<file path="config.mk">
export PLATFORM = ihp-sg13g2
export DESIGN_NAME = core_sequencer_flat
export DESIGN_NICKNAME = d
export VERILOG_FILES = /design/src/rtl/seq_pkg.sv /design/src/rtl/core_sequencer_if.sv /design/src/rtl/core_sequencer_sat_counter.sv /design/src/rtl/core_sequencer.sv /design/src/flat_wrapper.sv
export SDC_FILE = /design/constraint.sdc
export NUM_CORES = 1
export LEC_CHECK = 0
export BUFFER_PORTS_ARGS = -buffer_cell sg13g2_buf_2
export CAP_MARGIN = 5
export CORE_MARGIN = 35
export CORE_UTILIZATION = 35
export DETAILED_ROUTE_END_ITERATION = 8
export GPL_ROUTABILITY_DRIVEN = 0
export GPL_TIMING_DRIVEN = 1
export PLACE_DENSITY = 0.63
export SYNTH_ARGS = -nofsm -noshare
export SYNTH_HDL_FRONTEND = slang
export SYNTH_HIERARCHICAL = 1
export SYNTH_SLANG_ARGS = --single-unit
</file>
<file path="constraint.sdc">
create_clock -name Clk -period 1.5 [get_ports Clk]
set_clock_uncertainty 0.1 [all_clocks]
set_input_delay 0.3 -clock Clk [delete_from_list [all_inputs] [get_ports Clk]]
set_output_delay 0.3 -clock Clk [all_outputs]
set_load 0.01 [all_outputs]
</file>
<file path="src/rtl/seq_pkg.sv">
// Shared types and default parameters for the core execution sequencer.
package seq_pkg;

    typedef enum logic [2:0] {
        IDLE,
        LAUNCH,
        RUN,
        STALL,
        MEM_WAIT,
        DONE
    } seq_state_t;

    localparam int unsigned STALL_CYC_DEF = 4;
    localparam int unsigned CNT_W_DEF     = 16;
    localparam int unsigned WD_LIMIT_DEF  = 32;

endpackage

</file>
<file path="src/rtl/core_sequencer_if.sv">
// Host, decoder and data-memory signals seen by the sequencer, bundled with modports.
interface core_sequencer_if #(
    parameter int unsigned CNT_W = 16
);
    logic             Req;
    logic             HaltOp;
    logic             MemOp;
    logic             MultiCyc;
    logic             MemAck;
    logic             Start;
    logic             PcReset;
    logic             PcEn;
    logic             Commit;
    logic             MemStrobe;
    logic             Done;
    logic             Err;
    logic [CNT_W-1:0] CycleCnt;
    logic [CNT_W-1:0] InstrCnt;

    modport master (
        output Req, HaltOp, MemOp, MultiCyc, MemAck,
        input  Start, PcReset, PcEn, Commit, MemStrobe, Done, Err, CycleCnt, InstrCnt
    );

    modport slave (
        input  Req, HaltOp, MemOp, MultiCyc, MemAck,
        output Start, PcReset, PcEn, Commit, MemStrobe, Done, Err, CycleCnt, InstrCnt
    );

endinterface

</file>
<file path="src/rtl/core_sequencer_sat_counter.sv">
// Up-counter that sticks at all-ones; clear has priority over enable.
module sat_counter #(
    parameter int unsigned W = 16
) (
    input  logic         Clk,
    input  logic         Reset,
    input  logic         i_clr,
    input  logic         i_en,
    output logic [W-1:0] o_cnt
);

    logic [W-1:0] r_cnt;

    always_ff @(posedge Clk) begin
        if (Reset || i_clr) begin
            r_cnt <= '0;
        end else if (i_en && (r_cnt != '1)) begin
            r_cnt <= r_cnt + 1'b1;
        end
    end

    assign o_cnt = r_cnt;

endmodule

</file>
<file path="src/rtl/core_sequencer.sv">
// Execution controller for the 8-bit core: launch, stall/memory stretching, commit gating, counters.
// Define SEQ_WATCHDOG_EN to add the MemAck wait watchdog that raises Err.
//
// state    | meaning
// IDLE     | PC frozen, waiting for Req
// LAUNCH   | one cycle: PC forced to 0, counters cleared
// RUN      | one instruction decoded per cycle
// STALL    | multi-cycle instruction in progress
// MEM_WAIT | memory request issued, waiting for MemAck
// DONE     | halted; held while Req stays high
module core_sequencer
    import seq_pkg::*;
#(
    parameter int unsigned STALL_CYC = STALL_CYC_DEF,
    parameter int unsigned CNT_W     = CNT_W_DEF,
    parameter int unsigned WD_LIMIT  = WD_LIMIT_DEF
) (
    input  logic             Clk,
    input  logic             Reset,
    core_sequencer_if.slave  bus
);

    localparam int unsigned STL_W = 4;

    seq_state_t         r_state;
    seq_state_t         w_next;
    logic [STL_W-1:0]   r_stall_cnt;
    logic               w_pc_en;
    logic               w_commit;
    logic               w_mem_strobe;
    logic               w_retire;
    logic               w_stall_load;
    logic               w_cyc_en;
    logic               w_cnt_clr;

`ifdef SEQ_WATCHDOG_EN
    localparam int unsigned WD_W = $clog2(WD_LIMIT + 1);

    logic [WD_W-1:0]    r_wd_cnt;
    logic               r_err;
    logic               w_wd_trip;
`endif

    always_ff @(posedge Clk) begin
        if (Reset) begin
            r_state     <= IDLE;
            r_stall_cnt <= '0;
        end else begin
            r_state <= w_next;
            if (w_stall_load) begin
                r_stall_cnt <= STL_W'(STALL_CYC - 2);
            end else if ((r_state == STALL) && (r_stall_cnt != '0)) begin
                r_stall_cnt <= r_stall_cnt - 1'b1;
            end
        end
    end

    always_comb begin
        w_next       = r_state;
        w_pc_en      = 1'b0;
        w_commit     = 1'b0;
        w_mem_strobe = 1'b0;
        w_retire     = 1'b0;
        w_stall_load = 1'b0;
`ifdef SEQ_WATCHDOG_EN
        w_wd_trip    = 1'b0;
`endif
        case (r_state)
            IDLE: begin
                if (bus.Req) w_next = LAUNCH;
            end
            LAUNCH: begin
                w_next = RUN;
            end
            RUN: begin
                // Halt retires but never writes back.
                if (bus.HaltOp) begin
                    w_retire = 1'b1;
                    w_next   = DONE;
                end else if (bus.MemOp) begin
                    w_mem_strobe = 1'b1;
                    w_next       = MEM_WAIT;
                end else if (bus.MultiCyc) begin
                    w_stall_load = 1'b1;
                    w_next       = STALL;
                end else begin
                    w_pc_en  = 1'b1;
                    w_commit = 1'b1;
                    w_retire = 1'b1;
                end
            end
            STALL: begin
                if (r_stall_cnt == '0) begin
                    w_pc_en  = 1'b1;
                    w_commit = 1'b1;
                    w_retire = 1'b1;
                    w_next   = RUN;
                end
            end
            MEM_WAIT: begin
                if (bus.MemAck) begin
                    w_pc_en  = 1'b1;
                    w_commit = 1'b1;
                    w_retire = 1'b1;
                    w_next   = RUN;
                end
`ifdef SEQ_WATCHDOG_EN
                else if (r_wd_cnt == WD_W'(WD_LIMIT - 1)) begin
                    w_wd_trip = 1'b1;
                    w_next    = DONE;
                end
`endif
            end
            DONE: begin
                if (!bus.Req) w_next = IDLE;
            end
            default: begin
                w_next = IDLE;
            end
        endcase
    end

`ifdef SEQ_WATCHDOG_EN
    // Wait count restarts on every MEM_WAIT entry; Err clears as the next launch begins.
    always_ff @(posedge Clk) begin
        if (Reset) begin
            r_wd_cnt <= '0;
            r_err    <= 1'b0;
        end else begin
            if (r_state == MEM_WAIT) begin
                r_wd_cnt <= r_wd_cnt + 1'b1;
            end else begin
                r_wd_cnt <= '0;
            end
            if (w_next == LAUNCH) begin
                r_err <= 1'b0;
            end else if (w_wd_trip) begin
                r_err <= 1'b1;
            end
        end
    end

    assign bus.Err = r_err;
`else
    assign bus.Err = 1'b0;
`endif

    assign w_cyc_en  = (r_state == RUN) || (r_state == STALL) || (r_state == MEM_WAIT);
    assign w_cnt_clr = (r_state == LAUNCH);

    sat_counter #(.W(CNT_W)) u_cycle_cnt (
        .Clk   (Clk),
        .Reset (Reset),
        .i_clr (w_cnt_clr),
        .i_en  (w_cyc_en),
        .o_cnt (bus.CycleCnt)
    );

    sat_counter #(.W(CNT_W)) u_instr_cnt (
        .Clk   (Clk),
        .Reset (Reset),
        .i_clr (w_cnt_clr),
        .i_en  (w_retire),
        .o_cnt (bus.InstrCnt)
    );

    assign bus.Start     = (r_state == IDLE) || (r_state == DONE);
    assign bus.PcReset   = (r_state == LAUNCH);
    assign bus.Done      = (r_state == DONE);
    assign bus.PcEn      = w_pc_en;
    assign bus.Commit    = w_commit;
    assign bus.MemStrobe = w_mem_strobe;

endmodule

</file>
<file path="src/flat_wrapper.sv">
// flat-port wrapper written by rule: the top's interface ports become plain ports
module core_sequencer_flat import seq_pkg::*;
#(
    parameter int unsigned STALL_CYC = STALL_CYC_DEF,
    parameter int unsigned CNT_W     = CNT_W_DEF,
    parameter int unsigned WD_LIMIT  = WD_LIMIT_DEF
)
  (Clk, Reset, bus_Req, bus_HaltOp, bus_MemOp, bus_MultiCyc, bus_MemAck, bus_Start, bus_PcReset, bus_PcEn, bus_Commit, bus_MemStrobe, bus_Done, bus_Err, bus_CycleCnt, bus_InstrCnt);
  core_sequencer_if #(.CNT_W(CNT_W)) bus_i ();
  input  logic Clk;
  input  logic Reset;
  input wire logic [$bits(bus_i.Req)-1:0] bus_Req;
  input wire logic [$bits(bus_i.HaltOp)-1:0] bus_HaltOp;
  input wire logic [$bits(bus_i.MemOp)-1:0] bus_MemOp;
  input wire logic [$bits(bus_i.MultiCyc)-1:0] bus_MultiCyc;
  input wire logic [$bits(bus_i.MemAck)-1:0] bus_MemAck;
  output wire logic [$bits(bus_i.Start)-1:0] bus_Start;
  output wire logic [$bits(bus_i.PcReset)-1:0] bus_PcReset;
  output wire logic [$bits(bus_i.PcEn)-1:0] bus_PcEn;
  output wire logic [$bits(bus_i.Commit)-1:0] bus_Commit;
  output wire logic [$bits(bus_i.MemStrobe)-1:0] bus_MemStrobe;
  output wire logic [$bits(bus_i.Done)-1:0] bus_Done;
  output wire logic [$bits(bus_i.Err)-1:0] bus_Err;
  output wire logic [$bits(bus_i.CycleCnt)-1:0] bus_CycleCnt;
  output wire logic [$bits(bus_i.InstrCnt)-1:0] bus_InstrCnt;
  assign bus_i.Req = bus_Req;
  assign bus_i.HaltOp = bus_HaltOp;
  assign bus_i.MemOp = bus_MemOp;
  assign bus_i.MultiCyc = bus_MultiCyc;
  assign bus_i.MemAck = bus_MemAck;
  assign bus_Start = bus_i.Start;
  assign bus_PcReset = bus_i.PcReset;
  assign bus_PcEn = bus_i.PcEn;
  assign bus_Commit = bus_i.Commit;
  assign bus_MemStrobe = bus_i.MemStrobe;
  assign bus_Done = bus_i.Done;
  assign bus_Err = bus_i.Err;
  assign bus_CycleCnt = bus_i.CycleCnt;
  assign bus_InstrCnt = bus_i.InstrCnt;
  core_sequencer #(.STALL_CYC(STALL_CYC), .CNT_W(CNT_W), .WD_LIMIT(WD_LIMIT)) u_core (.Clk(Clk), .Reset(Reset), .bus(bus_i));
endmodule
</file>
-- Word-level counts from Yosys, hierarchy flattened
Index checks and enable logic that the tools add are counted.
- register bits after elaboration: 39
- output and inout port bits: 39
- word-level logic and storage cells: 58
- $add $sub $neg: 3
- eq/ne operators: 12
- mux-type cells: 25
- reduce and logical (&&, ||, !) cells: 13
- operators with widths (kind ; number):
    16-bit by 1-bit adder with 16-bit output (second input constant) ; 2
    16-bit != test (second input constant) ; 2
    3-bit 2-to-1 mux ; 7
    3-bit case mux with 6 select lines ; 1
    1-bit 2-to-1 mux ; 13
    2-bit != test (second input constant) ; 4
    3-bit by 2-bit equality test with 1-bit output (second input constant) ; 2
    3-bit equality test (second input constant) ; 2
    1-bit case mux with 3 select lines ; 2
    5-bit AND reduction ; 1
    4-bit logical NOT ; 1
    1-bit logical OR ; 4
    2-bit 2-to-1 mux ; 2
    4-bit != test (second input constant) ; 1
    4-bit nonzero test ; 1
    4-bit by 1-bit subtractor with 4-bit output (second input constant) ; 1
    3-bit by 1-bit equality test with 1-bit output (second input constant) ; 1
    1-bit logical AND ; 3
    3-bit logical NOT ; 1
    2-bit nonzero test ; 1
    2-bit OR reduction ; 1

-- Logic depth before layout (Yosys ltp)
Gate-level depths: netlist (run 1).
- depth in word-level cells: 5
- depth in mapped cells: 10

-- By module
Netlist (run 1), hierarchy kept.
- modules (own cells, without submodules) (module ; times used ; cells each ; area each (µm²) ; sequential area each (µm²)):
    sat_counter ; 2 ; 98 ; 1602.1 ; 783.8
    core_sequencer ; 1 ; 70 ; 981.6 ; 342.9

-- Worst setup path after synthesis (run 1)
No wires, ideal clock.
- path type: register to register
- from: reg u_core.r_state[1]
- to: reg u_core.u_instr_cnt.r_cnt[11] (netlist: u_core/u_instr_cnt/o_cnt[11])
- library setup time: 0.118 ns
- arrival: 1.402 ns
- path slack: -0.119 ns
- cell stages (with the launch flop): 9
- buffers on the path: 0
- cells stage by stage: dfrbpq_1 > nand3b_1 > nor4_2 > a22oi_1 > nand2_1 > nand4_1 > nor3_1 > mux2_1 > and2_1
- longest elaborated chain between the ends: 3
- ends and longest elaborated chain (element ; line ; text):
    start: declaration ; core_sequencer.sv:25 ; seq_state_t r_state;
    start signal: assignment ; core_sequencer.sv:49 ; r_state <= w_next;
    3-bit equality test / 3-bit by 2-bit equality test with 1-bit output (equally long branches) ; core_sequencer.sv:68 ; case (r_state)
    1-bit case mux with 3 select lines * ; core_sequencer.sv:68 ;
    named net u_core.w_retire ; core_sequencer.sv:31 ; logic w_retire;
    1-bit logical AND * ; core_sequencer_sat_counter.sv:17 ; end else if (i_en && (r_cnt != '1)) begin
    end signal: assignment ; core_sequencer_sat_counter.sv:18 ; r_cnt <= r_cnt + 1'b1;
    end: declaration ; core_sequencer_sat_counter.sv:12 ; logic [W-1:0] r_cnt;
Mark *: on every way through the listed nets, which the timed path passes. The rest lies on a longest branch.
A chain may end at the register's enable or synchronous reset.

-- Worst setup path after layout (run 1)
- from: reg u_core.r_state[2]
- to: reg u_core.u_instr_cnt.r_cnt[12] (netlist: u_core/u_instr_cnt/o_cnt[12])
The elaborated chain is that of the path after synthesis.

==> results.cfg, run 1 <==
[power]
p_seq_frac = 0.654
p_per_area_nw_per_um2 = 407.1
p_switching_w = 0.0004041
p_int_w = 0.001799
swShare = 0.1834
totalPowerFinal_w = 0.002203
pwr-share-comb = 0.111
clockPowerShare = 0.235
ir_worst_vdd_v = 0.004782
p_leak_nw = 397.0

[finish]
area_growth_pct = 29.30
fillers = 738
fin_cells = 407
final_cell_mix = 52 x buf_1, 52 x buf_2, 39 x tiehi
layout-drive-gt1-share = 0.2310
nNetsFinal = 409
multi_input_area_um2 = 2143
seqCellArea_um2 = 1916
num_antenna_cells = 0

[global_routing]
busiest_layer = Metal2
use_metal2 = 0.09597
grt_pass1_wl_um = 14030
grt_max_degree = 9
grt_pass1_vias = 2222
use_metal3 = 0.06249
antenna_found_initial = 0
grt_overflow = 0
metal4_usage = 0
track_usage = 0.03875

[clock_tree]
cts_tree = built
clk_latency_ns = 0.23
cts_buffer_depth = 2
clkTransAtPathRegs_ns = 0.04
root_buffer = buf_4
cts_sinks = 39
numCtsBuffers = 9
htreeDepth = 3

[timing]
max_slew_margin = 0.8868
hold_violations = 0
drv_fanout = 0
rsz0062_at_grt = true
max_freq_mhz = 630.6
timing.hold.ws_ns = 0.2266
period_share = 1.057
tightest_slew_ns = 0.2838
setup_viol = 17
slew_viol_final = 0
period_minus_slack_ns = 1.586
finalWorstSetupSlack_ns = -0.08579

[logic_synthesis]
synth_mux_area_frac = 0.03468
synthCells = 266
synth_seq_cells = 39
ys.flop_type = dfrbpq_1
yosysSeqAreaShare = 0.4564
synth_xor_area_frac = 0.006935
yosys.area_share.simple = 0.3494
ys_warn_count = 6
yosysUniqueCellTypes = 35
synth_compound_area_frac = 0.1045
synth_comb_area_leader = simple AND/OR/NAND/NOR gates
netlist_area_um2 = 4186
avgSynthCellArea_um2 = 15.74

[worst_setup_path]
timing.rr.start = u_core/r_state[2]
crit_arrival_ns = 1.58
rr_worst_depth = 11
path_max_fanout = 4
critical_path_class = reg -> reg
endpoint_kind = register
r2r_setup_slack_ns = -0.09
start_kind = register
r2r-end = u_core/u_instr_cnt/o_cnt[12]
worstPathRequired_ns = 1.50

[floorplan]
num_io_pins = 46
taps = 0
initial_utilization = 0.3630
die_x_um = 179.4
die_area_um2 = 32170
die_h_um = 179.4
core_area_um2 = 11530
row_count = 28

[worst_hold_path]
hp-class = reg -> reg
whs_path_depth = 2
hp-start = u_core/u_instr_cnt/o_cnt[6]
hold_end = u_core/u_instr_cnt/o_cnt[6]

[routing]
detail-route-antenna-nets = 0
dr.pass1.iters = 4
wl_per_cell_um = 22.57
routed_wl_um = 9184
drtIter0Drc = 58
num_vias = 2209
drc = 0
via_per_inst = 5.428

[status]
status = finished with violations
violations = setup timing

[placed_design]
pre_cts_slack_ns = -0.05293
io_buffers = 44
post-place-cells = 369
dp_hpwl_um = 7090

[run]
max_cap_violations = 0
flip-flops by register name (all words and copies together), names as in the netlist:
name	flops
u_core/u_cycle_cnt/o_cnt	16
u_core/u_instr_cnt/o_cnt	16
u_core/r_stall_cnt	4
u_core/r_state	3
synth_stat cells (2+ instances only):
library cell   n  area share
nand2_1       16       0.028
and4_1         9       0.031
nor2_1        27       0.047
nor3_1        17       0.037
o21ai_1       20       0.043
or4_1          3       0.010
nand3_1        6       0.013
mux2_1         8       0.035
nor4_2         5       0.026
and3_1         4       0.012
buf_4          2      0.0069
nand3b_1       2      0.0061
nand2b_1       4      0.0087
nor2_2         2      0.0052
nand4_1       10       0.026
a21oi_1       24       0.052
buf_1          6       0.010
tiehi          3      0.0052
or3_2          2      0.0069
or2_1          2      0.0043
dfrbpq_1      39        0.46
nor4_1         2      0.0052
inv_1         14       0.018
and2_1        13       0.028
nor3_2         5       0.020
nor2b_1        9       0.020
or3_1          4       0.012
metrics by stage:
step	utilization	TNS (ns)	cell area [um2]
after floorplan	-	-0.2583	4467
after global placement	0.4338	0	5002
after detailed placement	0.4338	-0.1428	5002
after CTS	0.4600	-0.05489	5305
after global routing	0.4693	-2.439	5412
final	0.4693	-0.7307	5412
cell type report:
type                       instances  area share
clock buffer                      15     0.03218
inverter                          14     0.01442
timing repair buffer              98      0.1488
clock inverter                     1    0.001006
tie                               40     0.05364
sequential                        39      0.3540
multi-input combinational        200      0.3959
critical path: stages (launching register included):
cell and delay (ns):
dfrbpq_2 0.20, nand3b_1 0.14, nor4_2 0.17, buf_1 0.10, a22oi_1 0.08, nand2_2 0.05
nand4_1 0.15, buf_1 0.11, nor3_2 0.12, buf_1 0.11, a21oi_2 0.06, nor3_2 0.07
per-layer routing:
| layer | part of all wire | wire, um | vias up |
|---|---|---|---|
| Metal1 | - | - | 1216 |
| Metal2 | 0.55 | 5033 | 963 |
| Metal3 | 0.44 | 4040 | 30 |
| Metal4 | 0.012 | 110 | 0 |
| Metal5 | 0 | 0 | - |
power groups by stage:
stage	logic [W]	registers, W	clock network, W
detailed placement	0.000219	0.00146	0
global route	0.000272	0.00144	0.000577
CTS	0.000235	0.00144	0.000535
finish	0.000244	0.00144	0.000517
global placement	0.000217	0.00146	0
floorplan	0.000120	0.00146	0
how the worst max path moves through the flow:
stage / start / endpoint / slack (ns) / depth (start not counted)
finish: u_core/r_state[2] / u_core/u_instr_cnt/o_cnt[12] / -0.09 / 11
global route: u_core/r_state[2] / u_core/u_instr_cnt/o_cnt[12] / -0.19 / 11
CTS: u_core/r_state[2] / u_core/u_instr_cnt/o_cnt[11] / -0.03 / 9
detailed placement: u_core/r_state[2] / u_core/u_instr_cnt/o_cnt[14] / -0.05 / 8
global placement: u_core/r_state[2] / u_core/u_instr_cnt/o_cnt[14] / 0.01 / 8
floorplan: u_core/r_state[1] / u_core/u_instr_cnt/o_cnt[14] / -0.08 / 8
cells by family (layout without fill, tap and decap cells):
logic type	after synthesis	in the layout
AO/OA/AOI/OAI	47	47
multiplexers	8	8
buffers and inverters	23	128
AND/OR/NAND/NOR	143	143
other	4	40
flip-flops	39	39
XOR/XNOR	2	2
repair_timing:
| item | in CTS | in global routing |
|---|---|---|
| setup endpoints to repair | 13 | 27 |
| gates resized for setup | 4 | 15 |
| hold buffers | 0 | 0 |
| setup buffers | 15 | 8 |
| pin swaps | 2 | 12 |
(Power assumes the default switching activity.)
==> inputs of run 2 (changes only) <==
Settings changed: CORE_ASPECT_RATIO from default to 1.1.
==> results.cfg, run 2 (synthesized netlist as in run 1, its figures left out) <==
[timing]
rsz0062_at_grt = true
setup_viol = 4
period_minus_slack_ns = 1.533
tightest_slew_ns = 0.2854
tns_ns = -0.1004
slew_viol_final = 0
hold_violations = 0
finalWorstSetupSlack_ns = -0.03338
drv_fanout = 0
max_slew_margin = 0.8862
period_share = 1.022
max_freq_mhz = 652.2

[routing]
via_per_inst = 5.414
wl_metal3_um = 3946
wl_per_cell_um = 22.51
dr.pass1.iters = 4
drtIter0Drc = 78
drc = 0
routed_wl_um = 8802
dr_wl_metal4_um = 53
routed.top_layer = Metal4
detail-route-antenna-nets = 0
metal2_length_um = 4801
num_vias = 2117

[floorplan]
initial_utilization = 0.3666
taps = 0
die_area_um2 = 32190
die_h_um = 184.7
num_io_pins = 46
die_x_um = 174.3
row_count = 29
core_area_um2 = 11420

[worst_hold_path]
hp-class = reg -> reg

[power]
ir_worst_vdd_v = 0.002579
p_seq_frac = 0.654
p_leak_nw = 393.9
p_per_area_nw_per_um2 = 414.7
clockPowerShare = 0.238
pwr-share-comb = 0.108
p_int_w = 0.001799
p_switching_w = 0.0004029
totalPowerFinal_w = 0.002202
swShare = 0.1829

[clock_tree]
htreeDepth = 3
cts_sinks = 39
clk_latency_ns = 0.23
cts_tree = built
cts_hold_buf = 0
clkTransAtPathRegs_ns = 0.05
numCtsBuffers = 9
root_buffer = buf_4
cts_buffer_depth = 2

[finish]
fillers = 732
final_cell_mix = 47 x buf_2, 39 x tiehi, 38 x buf_1
fin_cells = 391
utilization = 0.4651
num_antenna_cells = 0
layout-drive-gt1-share = 0.2302
final_common_cell = buf_2
area_growth_pct = 26.87
nNetsFinal = 393

[worst_setup_path]
endpoint_kind = register
crit_arrival_ns = 1.55
rr_worst_depth = 9
path_max_fanout = 3
slowest_stage = dfrbpq_2
critical_path_class = reg -> reg
critical_path.startpoint = u_core/r_state[2]
path_cells = nand3b_1, nor4_2, a22oi_1, nand2_2, nand4_1, buf_1, nor3_2, mux2_1, and2_1
r2r_setup_slack_ns = -0.03
start_kind = register
crit_end = u_core/u_instr_cnt/o_cnt[11]
max_stage_delay_ns = 0.19
timing.rr.start = u_core/r_state[2]
worstPathRequired_ns = 1.52
r2r-end = u_core/u_instr_cnt/o_cnt[11]

[global_routing]
grt_pass1_vias = 2162
grt_overflow = 0
track_usage = 0.03732
grt_max_degree = 9
grt_pass1_wl_um = 13740
antenna_found_initial = 0

[placed_design]
dp_hpwl_um = 6928
post-place-cells = 366
pre_cts_slack_ns = -0.02122
io_buffers = 44

[status]
status = finished with violations
violations = setup timing

[run]
max_cap_violations = 0
[run 2: power groups by stage]
stage	Combinational [W]	Sequential, W	Clock (W)
5_1_grt	0.000269	0.00144	0.000588
2_1_floorplan	0.000120	0.00146	0
6_report	0.000237	0.00144	0.000525
3_3_place_gp	0.000221	0.00146	0
4_1_cts	0.000232	0.00144	0.000545
3_5_place_dp	0.000222	0.00146	0
[run 2: per-stage QoR]
step	hold slack, ns	area [um2]
6_report	0.2178	5311
5_1_grt	0.2229	5311
4_1_cts	0.2171	5218
3_5_place_dp	0.2140	4982
3_3_place_gp	0.2032	4982
2_1_floorplan	0.2089	4467
[run 2: repair_timing]
item                                   4_1_cts  5_1_grt
pin swaps                                    5       11
gates resized for setup                      5       13
setup endpoints to repair                    8       25
endpoints found under the hold margin        0        0
setup buffers                                4        5
[run 2: per-layer routing]
| metal | vias up | global-route usage |
|---|---|---|
| Metal5 | - | 0 |
| Metal4 | 0 | 0 |
| Metal3 | 25 | 0.06046 |
| Metal2 | 910 | 0.09213 |
| Metal1 | 1182 | - |
[run 2: critical path: cells and delay by family, from the launching register on]
family,cells,cell delay (ns)
simple gates,6,0.72
flops,1,0.19
mux,1,0.19
compound gates,1,0.11
buf+inv,1,0.11
[run 2: worst min path at each step]
stage	end	cells past startpoint	from
after floorplan	u_core/u_cycle_cnt/o_cnt[6]	2	u_core/u_cycle_cnt/o_cnt[6]
after global placement	u_core/u_instr_cnt/o_cnt[6]	2	u_core/u_instr_cnt/o_cnt[6]
after detailed placement	u_core/u_cycle_cnt/o_cnt[6]	2	u_core/u_cycle_cnt/o_cnt[6]
after CTS	u_core/r_stall_cnt[1]	4	bus_MultiCyc
after global routing	u_core/r_state[2]	3	bus_HaltOp
final	u_core/u_instr_cnt/o_cnt[6]	2	u_core/u_instr_cnt/o_cnt[6]
[run 2: final cells by class]
type	count	area, um2	share of cell area
clock inverter	1	5.443	0.001025
timing repair buffer	82	720.3	0.1356
tie	40	290.3	0.05466
sequential	39	1916	0.3608
multi-input combinational	200	2128	0.4008
clock buffer	15	174.2	0.03280
inverter	14	76.20	0.01435
